--- src/rtl/r200lsu.sv ---
// r200 MEM-stage load/store unit: drives a req/gnt/rvalid data bus and stalls
// the pipeline while a transaction is outstanding.
module r200lsu #(
    parameter int TIMEOUT = 64
) (
    input  logic        clk,
    input  logic        rst,
    input  logic        mem_valid,
    input  logic        mem_memrd,
    input  logic        mem_memwr,
    input  logic [2:0]  mem_func3,
    input  logic [31:0] mem_alu_res,
    input  logic [31:0] mem_rs2o,
    output logic [31:0] dmem_out,
    output logic        stall,
    output logic        misalign,
    output logic        bus_err,
    output logic        bus_req,
    output logic        bus_we,
    output logic [31:0] bus_addr,
    output logic [3:0]  bus_be,
    output logic [31:0] bus_wdata,
    input  logic        bus_gnt,
    input  logic        bus_rvalid,
    input  logic [31:0] bus_rdata
);

    localparam int CNT_W = $clog2(TIMEOUT + 1);

    typedef enum logic [1:0] {IDLE, REQ, WAIT, DONE} state_t;

    state_t           state, state_nx;
    logic [2:0]       func3_q;
    logic [1:0]       off_q;
    logic [CNT_W-1:0] cnt;
    logic             start, is_st, legal, aligned;
    logic             lat_en, exc, cap, tmo;

    function automatic logic [3:0] store_be(input logic [2:0] f3, input logic [1:0] off);
        case (f3)
            3'b000:  return 4'b0001 << off;
            3'b001:  return off[1] ? 4'b1100 : 4'b0011;
            default: return 4'b1111;
        endcase
    endfunction

    function automatic logic [31:0] store_wdata(input logic [2:0] f3, input logic [31:0] rs2);
        case (f3)
            3'b000:  return {4{rs2[7:0]}};
            3'b001:  return {2{rs2[15:0]}};
            default: return rs2;
        endcase
    endfunction

    // Pick the addressed lane and sign/zero-extend it to 32 bits.
    function automatic logic [31:0] load_extend(input logic [31:0] rdata, input logic [1:0] off,
                                                input logic [2:0] f3);
        logic signed [7:0]  b;
        logic signed [15:0] h;
        b = rdata[{off, 3'b000} +: 8];
        h = off[1] ? rdata[31:16] : rdata[15:0];
        case (f3)
            3'b000:  return 32'(b);
            3'b001:  return 32'(h);
            3'b100:  return {24'd0, b};
            3'b101:  return {16'd0, h};
            default: return rdata;
        endcase
    endfunction

    assign start = mem_valid & (mem_memrd | mem_memwr);
    assign is_st = mem_memwr;
    assign legal = is_st ? (mem_func3 inside {3'b000, 3'b001, 3'b010})
                         : (mem_func3 inside {3'b000, 3'b001, 3'b010, 3'b100, 3'b101});

    always_comb begin
        aligned = 1'b1;
        case (mem_func3[1:0])
            2'b01:   aligned = ~mem_alu_res[0];
            2'b10:   aligned = (mem_alu_res[1:0] == 2'b00);
            default: aligned = 1'b1;
        endcase
    end

    always_ff @(posedge clk or posedge rst) begin
        if (rst) state <= IDLE;
        else     state <= state_nx;
    end

    always_comb begin
        state_nx = state;
        stall    = 1'b0;
        bus_req  = 1'b0;
        lat_en   = 1'b0;
        exc      = 1'b0;
        cap      = 1'b0;
        tmo      = 1'b0;
        case (state)
            IDLE: begin
                stall = start;
                if (start) begin
                    if (legal && aligned) begin
                        lat_en   = 1'b1;
                        state_nx = REQ;
                    end else begin
                        exc      = 1'b1;
                        state_nx = DONE;
                    end
                end
            end
            REQ: begin
                stall   = 1'b1;
                bus_req = 1'b1;
                if (bus_gnt) begin
                    if (bus_we) begin
                        state_nx = DONE;
                    end else if (bus_rvalid) begin
                        cap      = 1'b1;
                        state_nx = DONE;
                    end else begin
                        state_nx = WAIT;
                    end
                end
            end
            WAIT: begin
                stall = 1'b1;
                if (bus_rvalid) begin
                    cap      = 1'b1;
                    state_nx = DONE;
                end else if (cnt == CNT_W'(TIMEOUT - 1)) begin
                    tmo      = 1'b1;
                    state_nx = DONE;
                end
            end
            // DONE never launches a new op: the frozen op is still visible on the inputs.
            DONE: state_nx = IDLE;
            default: state_nx = IDLE;
        endcase
    end

    always_ff @(posedge clk or posedge rst) begin
        if (rst) begin
            bus_we    <= 1'b0;
            bus_addr  <= '0;
            bus_be    <= '0;
            bus_wdata <= '0;
            func3_q   <= '0;
            off_q     <= '0;
            cnt       <= '0;
            dmem_out  <= '0;
            misalign  <= 1'b0;
            bus_err   <= 1'b0;
        end else begin
            if (lat_en) begin
                bus_we    <= is_st;
                bus_addr  <= {mem_alu_res[31:2], 2'b00};
                bus_be    <= is_st ? store_be(mem_func3, mem_alu_res[1:0]) : 4'b1111;
                bus_wdata <= store_wdata(mem_func3, mem_rs2o);
                func3_q   <= mem_func3;
                off_q     <= mem_alu_res[1:0];
            end
            if (state == REQ)       cnt <= '0;
            else if (state == WAIT) cnt <= cnt + 1'b1;
            if (cap)              dmem_out <= load_extend(bus_rdata, off_q, func3_q);
            else if (exc || tmo)  dmem_out <= '0;
            misalign <= exc;
            bus_err  <= bus_err | tmo;
        end
    end

endmodule
--- config.mk ---
export PLATFORM = asap7
export DESIGN_NAME = r200lsu
export DESIGN_NICKNAME = d
export VERILOG_FILES = /design/src/rtl/r200lsu.sv
export SDC_FILE = /design/constraint.sdc
export NUM_CORES = 1
export LEC_CHECK = 0
export ABC_CLOCK_PERIOD_IN_PS = 255
export BUFFER_PORTS_ARGS = -buffer_cell BUFx2_ASAP7_75t_R
export CORE_UTILIZATION = 30
export CORNER = BC
export DETAILED_ROUTE_END_ITERATION = 8
export GPL_ROUTABILITY_DRIVEN = 0
export GPL_TIMING_DRIVEN = 0
export PLACE_DENSITY = 0.63
export RECOVER_POWER = 50
export SYNTH_ARGS = -nofsm -noshare
export SYNTH_HDL_FRONTEND = slang
export SYNTH_SLANG_ARGS = --single-unit
--- constraint.sdc ---
# times in ps, capacitances in fF
create_clock -name clk -period 255 [get_ports clk]
set_input_delay 51 -clock clk [delete_from_list [all_inputs] [get_ports clk]]
set_output_delay 51 -clock clk [all_outputs]
set_load 2 [all_outputs]
## Word level (Yosys, flattened, before mapping)

Cells that the tools add are included.

- Add/sub/neg operators: 1
- Eq/ne operators: 16
- Shift operators: 2
- Mux-type cells: 35
- Bitwise gates (word level): 4
- Reductions and logical operators: 12

Operators with widths:

| cell | count |
|---|---|
| 32-bit one-hot mux with 4 select lines | 1 |
| 32-bit 2-to-1 mux | 2 |
| 32-bit one-hot mux with 2 select lines | 1 |
| 32-bit by 6-bit indexed part select with 8-bit output | 1 |
| 1-bit 2-to-1 mux | 16 |
| 16-bit 2-to-1 mux | 1 |
| 7-bit 2-to-1 mux | 2 |
| 3-bit == test (second input constant) | 4 |
| 2-bit 2-to-1 mux | 5 |
| 4-bit 2-to-1 mux | 2 |
| 2-bit one-hot mux with 4 select lines | 1 |
| 4-bit one-hot mux with 2 select lines | 1 |
| 7-bit by 1-bit adder with 7-bit output (second input constant) | 1 |
| 7-bit by 6-bit == test with 1-bit output (second input constant) | 1 |
| 2-bit == test (second input constant) | 3 |
| 3-bit by 1-bit == test with 1-bit output (second input constant) | 2 |
| 3-bit logical NOT | 2 |
| 1-bit one-hot mux with 2 select lines | 3 |
| 5-bit nonzero test | 1 |
| 2-bit by 1-bit == test with 1-bit output (second input constant) | 2 |
| 2-bit logical NOT | 2 |
| 2-bit != test (second input constant) | 2 |
| 2-bit nonzero test | 2 |
| 1-bit by 2-bit left shift with 4-bit output (first input constant) | 1 |
| 10 further kinds | 11 |

- Flip-flop bits (word level): 115
- Output and inout port bits: 105
- Word-level logic and storage cells: 81

## Depth between registers and ports, before layout

Gate-level depths: netlist (run 1).

- Depth in word-level cells: 10
- Gate-level depth with buffers: 7

## Worst setup path before layout (run 1)

No wires, ideal clock.

- Path kind: input to output
- From: input port mem_memwr
- To: output port stall
- Arrival time: 153.1 ps
- Data required time: 204.0 ps
- Slack: 50.9 ps
- Stages: 5
- Cell sequence: OA21x2 AND3x1 BUFx2 BUFx2 OR3x1

- Word-level cells in the longest chain between the ends: 3

RTL lines:

| item | RTL line | source |
|---|---|---|
| start: declaration | 10 | `input logic mem_memwr,` |
| 1-bit bitwise OR | 71 | `assign start = mem_valid & (mem_memrd \| mem_memwr);` |
| 1-bit AND | 71 |  |
| 1-bit one-hot mux with 2 select lines | 98 | `case (state)` |
| end: declaration | 15 | `output logic stall,` |

Every way passes these cells.

## Final worst setup path (run 1)

- From: register state[1]
- To: output port stall

- Word-level cells in the longest chain between the ends: 3
- Elaborated cells on any way between the ends: 5

RTL lines:

| item | RTL line | source |
|---|---|---|
| start: declaration | 32 | `state_t state, state_nx;` |
| start signal: assignment | 87 | `else state <= state_nx;` |
| 2-bit by 1-bit == test with 1-bit output or 2-bit == test (tied branches) | 98 |  |
| 2-bit OR reduction (no line) | n/a |  |
| 1-bit one-hot mux with 2 select lines * | 98 |  |

Every way passes the cells marked *; elsewhere a longest branch is shown, timed or not.

==> results of run 1 <==
power by group:
| part | internal [mW] | switching, mW | leakage, nW |
|---|---|---|---|
| Combinational | 1.06 | 0.988 | 40.3 |
| Sequential | 1.10 | 0.113 | 13.3 |
| Clock | 0.486 | 0.318 | 4.66 |
| Total | 2.65 | 1.42 | 58.3 |
state kept, by name, summed over array words and instances, names as in the netlist:
signal / cells
bus_wdata: 32
cnt: 7
dmem_out: 32
off_q: 2
state: 2
bus_be: 4
misalign: 1
func3_q: 3
bus_addr: 30
bus_err: 1
bus_we: 1
layout by cell type, fill, tap and decap left out, types with 5 or more instances in the layout:
cell type    netlist  layout
DFFASRHQNx1      115     115
BUFx3              3       7
AND2x2            31      30
OA21x2            80      80
NOR2x1             5       5
BUFx2             42     276
TIEHIx1            1     115
NAND2x1           17      16
AO22x1            30      30
AO22x2             9       9
OR2x2             11      11
AO32x1            10      10
AO21x1           131     131
INVx1            139     137
OA211x2           22      22
BUFx10             0      16
OR4x1              6       6
OR3x1              6       6
AND3x1             6       6
worst paths after layout:
path | end | slack [ps] | startpoint
max | stall | 10 | state[1]
min in group asynchronous | dmem_out[25] | 57 | rst
max in group asynchronous | bus_wdata[12] | 31 | rst
min | bus_addr[17] | 2 | mem_alu_res[17]
min reg2reg | bus_err | 39 | bus_err
max reg2reg | func3_q[2] | 12 | state[0]
worst reg2reg max path, delay by kind of cell, from the launching register on:
family	cells	stage delay, ps
compound gates	1	24
buf+inv	3	69
flops	1	57
simple gates	2	78
Yosys cell counts, drive strengths merged:
cell	count
OA21	80
AND3	7
INV	139
OA211	22
AO32	10
OAI21	1
OR5	1
OR3	6
AND4	4
DFFASRHQN	115
AO221	2
AO22	39
OR4	6
AND2	31
OA22	2
TIEHI	1
NOR2	5
NAND2	17
AO21	131
BUF	45
OR2	11
AOI21	2
TIELO	1
what timing repair did:
item	4_1_cts	5_1_grt
resized for setup	9	1
setup buffers	4	2
endpoints found under the setup margin	2	1
pin swaps	2	1
hold buffers	17	8
endpoints found under the hold margin	17	8
cloned	0	0
per-layer routing:
layer | track usage | up-vias | wire length, um
M7 | 0 | - | 0
M6 | 0 | 0 | 0
M5 | 0.0225 | 0 | 97
M4 | 0.0402 | 98 | 332
M3 | 0.152 | 525 | 1120
M2 | 0.191 | 4117 | 985
M1 | - | 2902 | -
cell type report:
class	count	area, um^2
plain buffers	44	3.40
clock buffers	22	4.26
clock inverters	10	0.875
fillers	1594	177
inverters	139	6.11
multi-input cells	377	37.5
flip-flops and latches	115	43.6
well taps	128	3.73
tie cells	117	5.12
repair buffers	241	17.9
logic make-up (layout without fill, tap and decap cells):
logic type             count (synthesis)  in the layout  synth area share
AOI/OAI and AO/OA                    289            289             0.326
buffers and inverters                184            456             0.104
DFF                                  115            115             0.482
and+or+nand+nor                       88             88            0.0871
other                                  2            117          0.000966
==> flow_summary.toml, run 1 <==
[yosys]
netlist_instances = 678
ys_ff_latch = 115
yosys_warnings = 1
avgSynthCellArea_um2 = 0.134
ys_seq_area_frac = 0.482
synth.cell_area_um2 = 90.5
yosys.area.top_type_share = 0.482
yosys-top-cells-area = "DFFASRHQNx1 48%, AO21x1 13%, OA21x2 9.0%, INVx1 6.7%, AO22x1 4.3%"
netlist-cell-type-count = 26
synth_area_leader_cell = "DFFASRHQNx1"

[global_routing]
grt_pass1_vias = 7167
grt-ovfl-total = 0
grt_pass1_wl_mm = 3.81
track_usage = 0.0822
grt_max_degree = 45

[timing]
tightestPinTransition_ps = 262
hold-worst-slack_ps = 2.50
setup_violations = 0
fmaxAchievable_mhz = 4080
hold_viol = 0
skew_ps = 4.50
setup_ws_ps = 9.83
fin_crit_ps = 245
finalCritPeriodShare = 0.961
setup_tns_ps = 0
maxSlewHeadroom = 0.180
maxSlewViolCount = 0
rsz0062_at_grt = "false"

[setup_path]
worst_setup_path_end_kind = "output pin"
cp_data_required_time_ps = 204
crit_buf_inv = 3
arrival_ps = 194
critical_path_class = "reg2out"
path_depth = 5
cpLargestDelayFamily = "buffers and inverters"
rr_worst_depth = 6
cp_max_fo = 10
crit_path_start_kind = "flop"
crit_chain = "BUFx6f -> INVx1 -> AND2x4 -> OR3x1 -> BUFx2"
slowest_stage = "DFFASRHQNx1"
slowest_delay_ps = 45

[worst_hold_path]
holdPathStages = 2
hp-class = "in2reg"

[cts]
cts_buffer_depth = 2
htree_levels = 4
clkSinkCount = 115
cts_root_buffer = "BUFx4"
clkTransAtPathRegs_ps = 11
tritoncts = "built"
clk_latency_ps = 62
cts_made_buffers = 17

[floorplan]
die-area_um2 = 375
coreArea_um2 = 300
placementRows = 64
fp.dieH_um = 19.4
fp.dieW_um = 19.4
io_pins = 211
initial_core_util = 0.302

[run_status]
status = "completed"

[cells_and_area]
fin_nets = 1158
synthToLayoutAreaGrowth_pct = 35.3
postLayoutCoreUtil = 0.409
drive_gt1_frac = 0.447
final_area_um2 = 123
n_antenna_cell = 0
final_cells = 1193

[power]
peakVddDrop_mv = 6.59
p_per_area_nw_per_um2 = 33200
power.leakage_nw = 58.3
totalPowerFinal_mw = 4.07

[detailed_routing]
drtPass1Iterations = 4
wl_mm = 2.54
ant_nets = 0
routedWlPerCell_um = 2.13
drcViolationCount = 0
initialDrtViolationCount = 142
vias_per_cell = 6.41
vias = 7642

[placed_design]
dp_cells = 1131
place_area_um2 = 115
hpwl_mm = 1.97
io_buffers = 208
pre_cts_slack_ps = -4.16

[run]
drv_cap = 0
Note: power is estimated with default switching activity, not from simulation.
==> run 2: changes to the inputs <==
--- a/config.mk
+++ b/config.mk
@@ -5,14 +5,15 @@
 export SDC_FILE = /design/constraint.sdc
 export NUM_CORES = 1
 export LEC_CHECK = 0
-export ABC_CLOCK_PERIOD_IN_PS = 255
+export ABC_CLOCK_PERIOD_IN_PS = 280
 export BUFFER_PORTS_ARGS = -buffer_cell BUFx2_ASAP7_75t_R
+export CORE_MARGIN = 2
 export CORE_UTILIZATION = 30
 export CORNER = BC
 export DETAILED_ROUTE_END_ITERATION = 8
 export GPL_ROUTABILITY_DRIVEN = 0
 export GPL_TIMING_DRIVEN = 0
-export PLACE_DENSITY = 0.63
+export PLACE_DENSITY = 0.61
 export RECOVER_POWER = 50
 export SYNTH_ARGS = -nofsm -noshare
 export SYNTH_HDL_FRONTEND = slang
==> constraint.sdc (replaced) <==
# times in ps, capacitances in fF
create_clock -name clk -period 280 [get_ports clk]
set_input_delay 56 -clock clk [delete_from_list [all_inputs] [get_ports clk]]
set_output_delay 56 -clock clk [all_outputs]
set_load 2 [all_outputs]
==> flow_summary.toml, run 2 (synthesis results as in run 1) <==
[run_status]
status = "completed"

[detailed_routing]
routedWlPerCell_um = 2.39
drtPass1Iterations = 5
m4_length_um = 430
wl_m3_mm = 1.19
initialDrtViolationCount = 150
wl_mm = 2.77
drcViolationCount = 0
vias_per_cell = 6.56
m2Wirelength_mm = 1.04
ant_nets = 0
vias = 7624

[floorplan]
placementRows = 63
io_pins = 211
initial_core_util = 0.308
die-area_um2 = 457
fp.dieH_um = 21.4
coreArea_um2 = 294
fp.dieW_um = 21.4

[setup_path]
arrival_ps = 210
crit_path_start_kind = "flop"
slowest_delay_ps = 57
cp_data_required_time_ps = 224
crit_chain = "AND3x1 -> BUFx3 -> OR3x1 -> BUFx2"
slowest_stage = "DFFASRHQNx1"
crit_buf_inv = 2
cp_max_fo = 19
cpLargestDelayFamily = "flip-flops"
critical_path_class = "reg2out"
worst_setup_path_end_kind = "output pin"

[cells_and_area]
final_area_um2 = 120
drive_gt1_frac = 0.431
reg_top3 = "bus_wdata: 32 flops, dmem_out: 32 flops, bus_addr: 30 flops"
synthToLayoutAreaGrowth_pct = 32.3
fin_nets = 1129
layout_common_cells = "254 x BUFx2, 137 x INVx1, 131 x AO21x1"
n_antenna_cell = 0
final_cells = 1162
final_common_cell = "BUFx2"

[timing]
hold_viol = 0
finalCritPeriodShare = 0.950
fmaxAchievable_mhz = 3760
maxSlewHeadroom = 0.368
setup_violations = 0
maxSlewViolCount = 0
tightestPinTransition_ps = 202
fin_crit_ps = 266
skew_ps = 4.05
rsz0062_at_grt = "false"
setup_ws_ps = 14.0
hold-worst-slack_ps = 4.45
setup_tns_ps = 0

[placed_design]
hpwl_mm = 2.19
dp_cells = 1129
io_buffers = 208
pre_cts_slack_ps = 11.5
place_area_um2 = 115

[global_routing]
grt-ovfl-total = 0
grt_max_degree = 60
grt_pass1_vias = 7069
grt_pass1_wl_mm = 4.13
track_usage = 0.0730

[cts]
clkTransAtPathRegs_ps = 11
clkSinkCount = 115
cts_buffer_depth = 2
tritoncts = "built"
cts_made_buffers = 17
cts_root_buffer = "BUFx4"
clk_latency_ps = 62
htree_levels = 4

[power]
power.leakage_nw = 56.3
p_per_area_nw_per_um2 = 30700
peakVddDrop_mv = 6.80

[worst_hold_path]
hp-class = "in2async"

[run]
drv_cap = 0
## run 2: final timing paths
path | from | to | slack (ps) | depth (start not counted)
setup / recovery | state[0] | stall | 14 | 4
hold / removal | rst | bus_addr[19] | 4 | 3
setup reg to reg | cnt[3] | dmem_out[13] | 55 | 6
hold reg to reg | bus_err | bus_err | 38 | 1
max in group asynchronous | rst | bus_wdata[12] | 70 | 5
min in group clk | mem_alu_res[16] | bus_addr[16] | 7 | 2
## run 2: cell type report
class / count / area (um^2)
Sequential cell: 115 / 43.6
Buffer: 44 / 3.27
Inverter: 139 / 6.11
Timing Repair Buffer: 212 / 15.5
Clock buffer: 22 / 4.21
Fill cell: 1569 / 174
Tap cell: 126 / 3.67
Tie cell: 117 / 5.12
Clock inverter: 10 / 0.875
Multi-Input combinational cell: 377 / 37.5
## run 2: timing repair
action                                  4_1_cts  5_1_grt
hold buffers                                  1        0
endpoints found under the setup margin        1        1
setup buffers                                 0        1
pin swaps                                     0        0
gates resized for setup                       3        1
hold endpoints to repair                      2        0
## run 2: tightest hold or removal path: cells and delay by family
| kind | cells | cell delay [ps] |
|---|---|---|
| buffers and inverters | 3 | 31 |
## run 2: through the flow
| step | util | power (mW) |
|---|---|---|
| detailed placement | 0.391 | 2.97 |
| global route | 0.408 | 3.83 |
| finish | 0.408 | 3.68 |
| floorplan | - | 2.46 |
| global placement | 0.389 | 2.97 |
| CTS | 0.409 | 3.71 |
## run 2: per-layer routing
layer / vias up / GRT usage / share of wire
M1: 2844 / - / -
M2: 4158 / 0.154 / 0.37
M3: 514 / 0.131 / 0.43
M4: 104 / 0.0539 / 0.16
M5: 4 / 0.0216 / 0.043
M6: 0 / 0 / 0
M7: - / 0 / 0
## run 2: where the power goes
| group | internal (mW) | total, mW | switching [mW] |
|---|---|---|---|
| registers | 1.01 | 1.11 | 0.103 |
| logic | 0.935 | 1.84 | 0.905 |
| clock network | 0.439 | 0.730 | 0.290 |
==> run 3: changes to the inputs <==
--- a/config.mk
+++ b/config.mk
@@ -8,12 +8,12 @@
 export ABC_CLOCK_PERIOD_IN_PS = 280
 export BUFFER_PORTS_ARGS = -buffer_cell BUFx2_ASAP7_75t_R
 export CORE_MARGIN = 2
-export CORE_UTILIZATION = 30
+export CORE_UTILIZATION = 35
 export CORNER = BC
 export DETAILED_ROUTE_END_ITERATION = 8
 export GPL_ROUTABILITY_DRIVEN = 0
 export GPL_TIMING_DRIVEN = 0
-export PLACE_DENSITY = 0.61
+export PLACE_DENSITY = 0.68
 export RECOVER_POWER = 50
 export SYNTH_ARGS = -nofsm -noshare
 export SYNTH_HDL_FRONTEND = slang
==> flow_summary.toml, run 3 (synthesis results as in run 1) <==
[run_status]
status = "completed"

[setup_path]
arrival_ps = 208
crit_top_cell = "BUFx2"
r2r_slack_ps = 55
cp_data_required_time_ps = 224
crit_buf_inv = 3
worst_setup_path_end_kind = "output pin"
cpLargestDelayFamily = "buffers and inverters"
slowest_stage = "DFFASRHQNx1"
slowest_delay_ps = 42
crit_path_start_kind = "flop"
cp_max_fo = 10
crit_chain = "BUFx2 -> INVx1 -> AND2x2 -> OR3x1 -> BUFx2"
critical_path_class = "reg2out"

[timing]
setup_violations = 0
fmaxAchievable_mhz = 3780
rsz0062_at_grt = "false"
maxSlewViolCount = 0
hold_viol = 0
maxSlewHeadroom = 0.361
fin_crit_ps = 264
skew_ps = 3.36
tightestPinTransition_ps = 204
setup_tns_ps = 0
finalCritPeriodShare = 0.944

[floorplan]
fp.dieH_um = 20.1
coreArea_um2 = 250
die-area_um2 = 403
fp.dieW_um = 20.1
io_pins = 211
initial_core_util = 0.362
placementRows = 58

[power]
p_sw_frac = 0.359
power.leakage_nw = 56.1
p_per_area_nw_per_um2 = 30700
pwr-share-seq = 0.303
totalPowerFinal_mw = 3.66
combPwrFrac = 0.502
peakVddDrop_mv = 7.92
switching_power_mw = 1.31
internal_power_mw = 2.35
power_frac_clock = 0.195

[cells_and_area]
final_area_um2 = 119
final_cells = 1151
fin_nets = 1128
layout_common_cells = "250 x BUFx2, 137 x INVx1, 131 x AO21x1"
postLayoutCoreUtil = 0.477
drive_gt1_frac = 0.431
final_common_cell = "BUFx2"
reg_top3 = "bus_wdata: 32 flops, dmem_out: 32 flops, bus_addr: 30 flops"
synthToLayoutAreaGrowth_pct = 31.8
n_antenna_cell = 0

[placed_design]
hpwl_mm = 2.11
dp_cells = 1119
place_area_um2 = 115
io_buffers = 208

[cts]
ctsHoldBuffers = 0
tritoncts = "built"
cts_root_buffer = "BUFx4"
clkSinkCount = 115
htree_levels = 4
cts_buffer_depth = 2
clkTransAtPathRegs_ps = 11
clk_latency_ps = 61
cts_made_buffers = 17

[detailed_routing]
vias = 7683
drcViolationCount = 0
ant_nets = 0
drtPass1Iterations = 4
routedWlPerCell_um = 2.31
wl_mm = 2.66
initialDrtViolationCount = 134
vias_per_cell = 6.68

[global_routing]
track_usage = 0.0784
grt-ovfl-total = 0
grt_pass1_wl_mm = 3.98
grt_pass1_vias = 6992
grt_max_degree = 54

[worst_hold_path]
hp-class = "in2reg"

[run]
drv_cap = 0
run 3: changes by cell type in the layout (fill, tap and decap cells not counted):
cell    previous run  this run
BUFx12             3         1
BUFx2            254       250
BUFx3              4         5
BUFx8              0         1
INVx3              4         2
INVx4              2         5
INVx5              4         6
run 3: what timing repair did:
item	4_1_cts	5_1_grt
gates resized for setup	1	3
gates cloned	0	0
endpoints found under the setup margin	1	1
setup buffers	1	0
run 3: area by class of cell:
class	instances	area, um^2
Inverter	139	6.11
Sequential cell	115	43.6
Timing Repair Buffer	211	15.4
Clock inverter	13	1.20
Clock buffer	19	3.78
Fill cell	1387	131
Tap cell	116	3.38
Multi-Input combinational cell	377	37.5
Buffer	44	3.27
Tie cell	117	5.12
run 3: path summary, 6_finish.rpt:
kind,start,end,depth (start not counted)
min in group asynchronous,rst,dmem_out[25],2
setup / recovery,state[1],stall,5
hold / removal,mem_alu_res[14],bus_addr[14],2
hold reg to reg,bus_err,bus_err,1
max in group asynchronous,rst,bus_addr[8],4
setup reg to reg,state[0],bus_wdata[19],5
run 3: routing by layer:
metal,global-route usage,wire length (um),vias up
M2,0.165,964,4119
M6,0,0,0
M5,0.0293,136,2
M7,0,0,-
M4,0.0625,454,117
M3,0.134,1100,603
M1,-,-,2842
run 3: power by group through the flow:
stage / logic, mW / clock network [mW] / registers [mW]
floorplan: 1.35 / 0 / 1.11
global placement: 1.83 / 0 / 1.13
detailed placement: 1.85 / 0 / 1.12
CTS: 1.86 / 0.722 / 1.11
global route: 1.93 / 0.746 / 1.12
finish: 1.84 / 0.712 / 1.11
run 3: through the flow:
stage	setup slack, ps	hold WS, ps
floorplan	11.2	36.0
CTS	2.46	5.45
finish	15.7	7.71
detailed placement	15.8	38.0
global placement	-73.0	37.6
global route	5.85	3.60
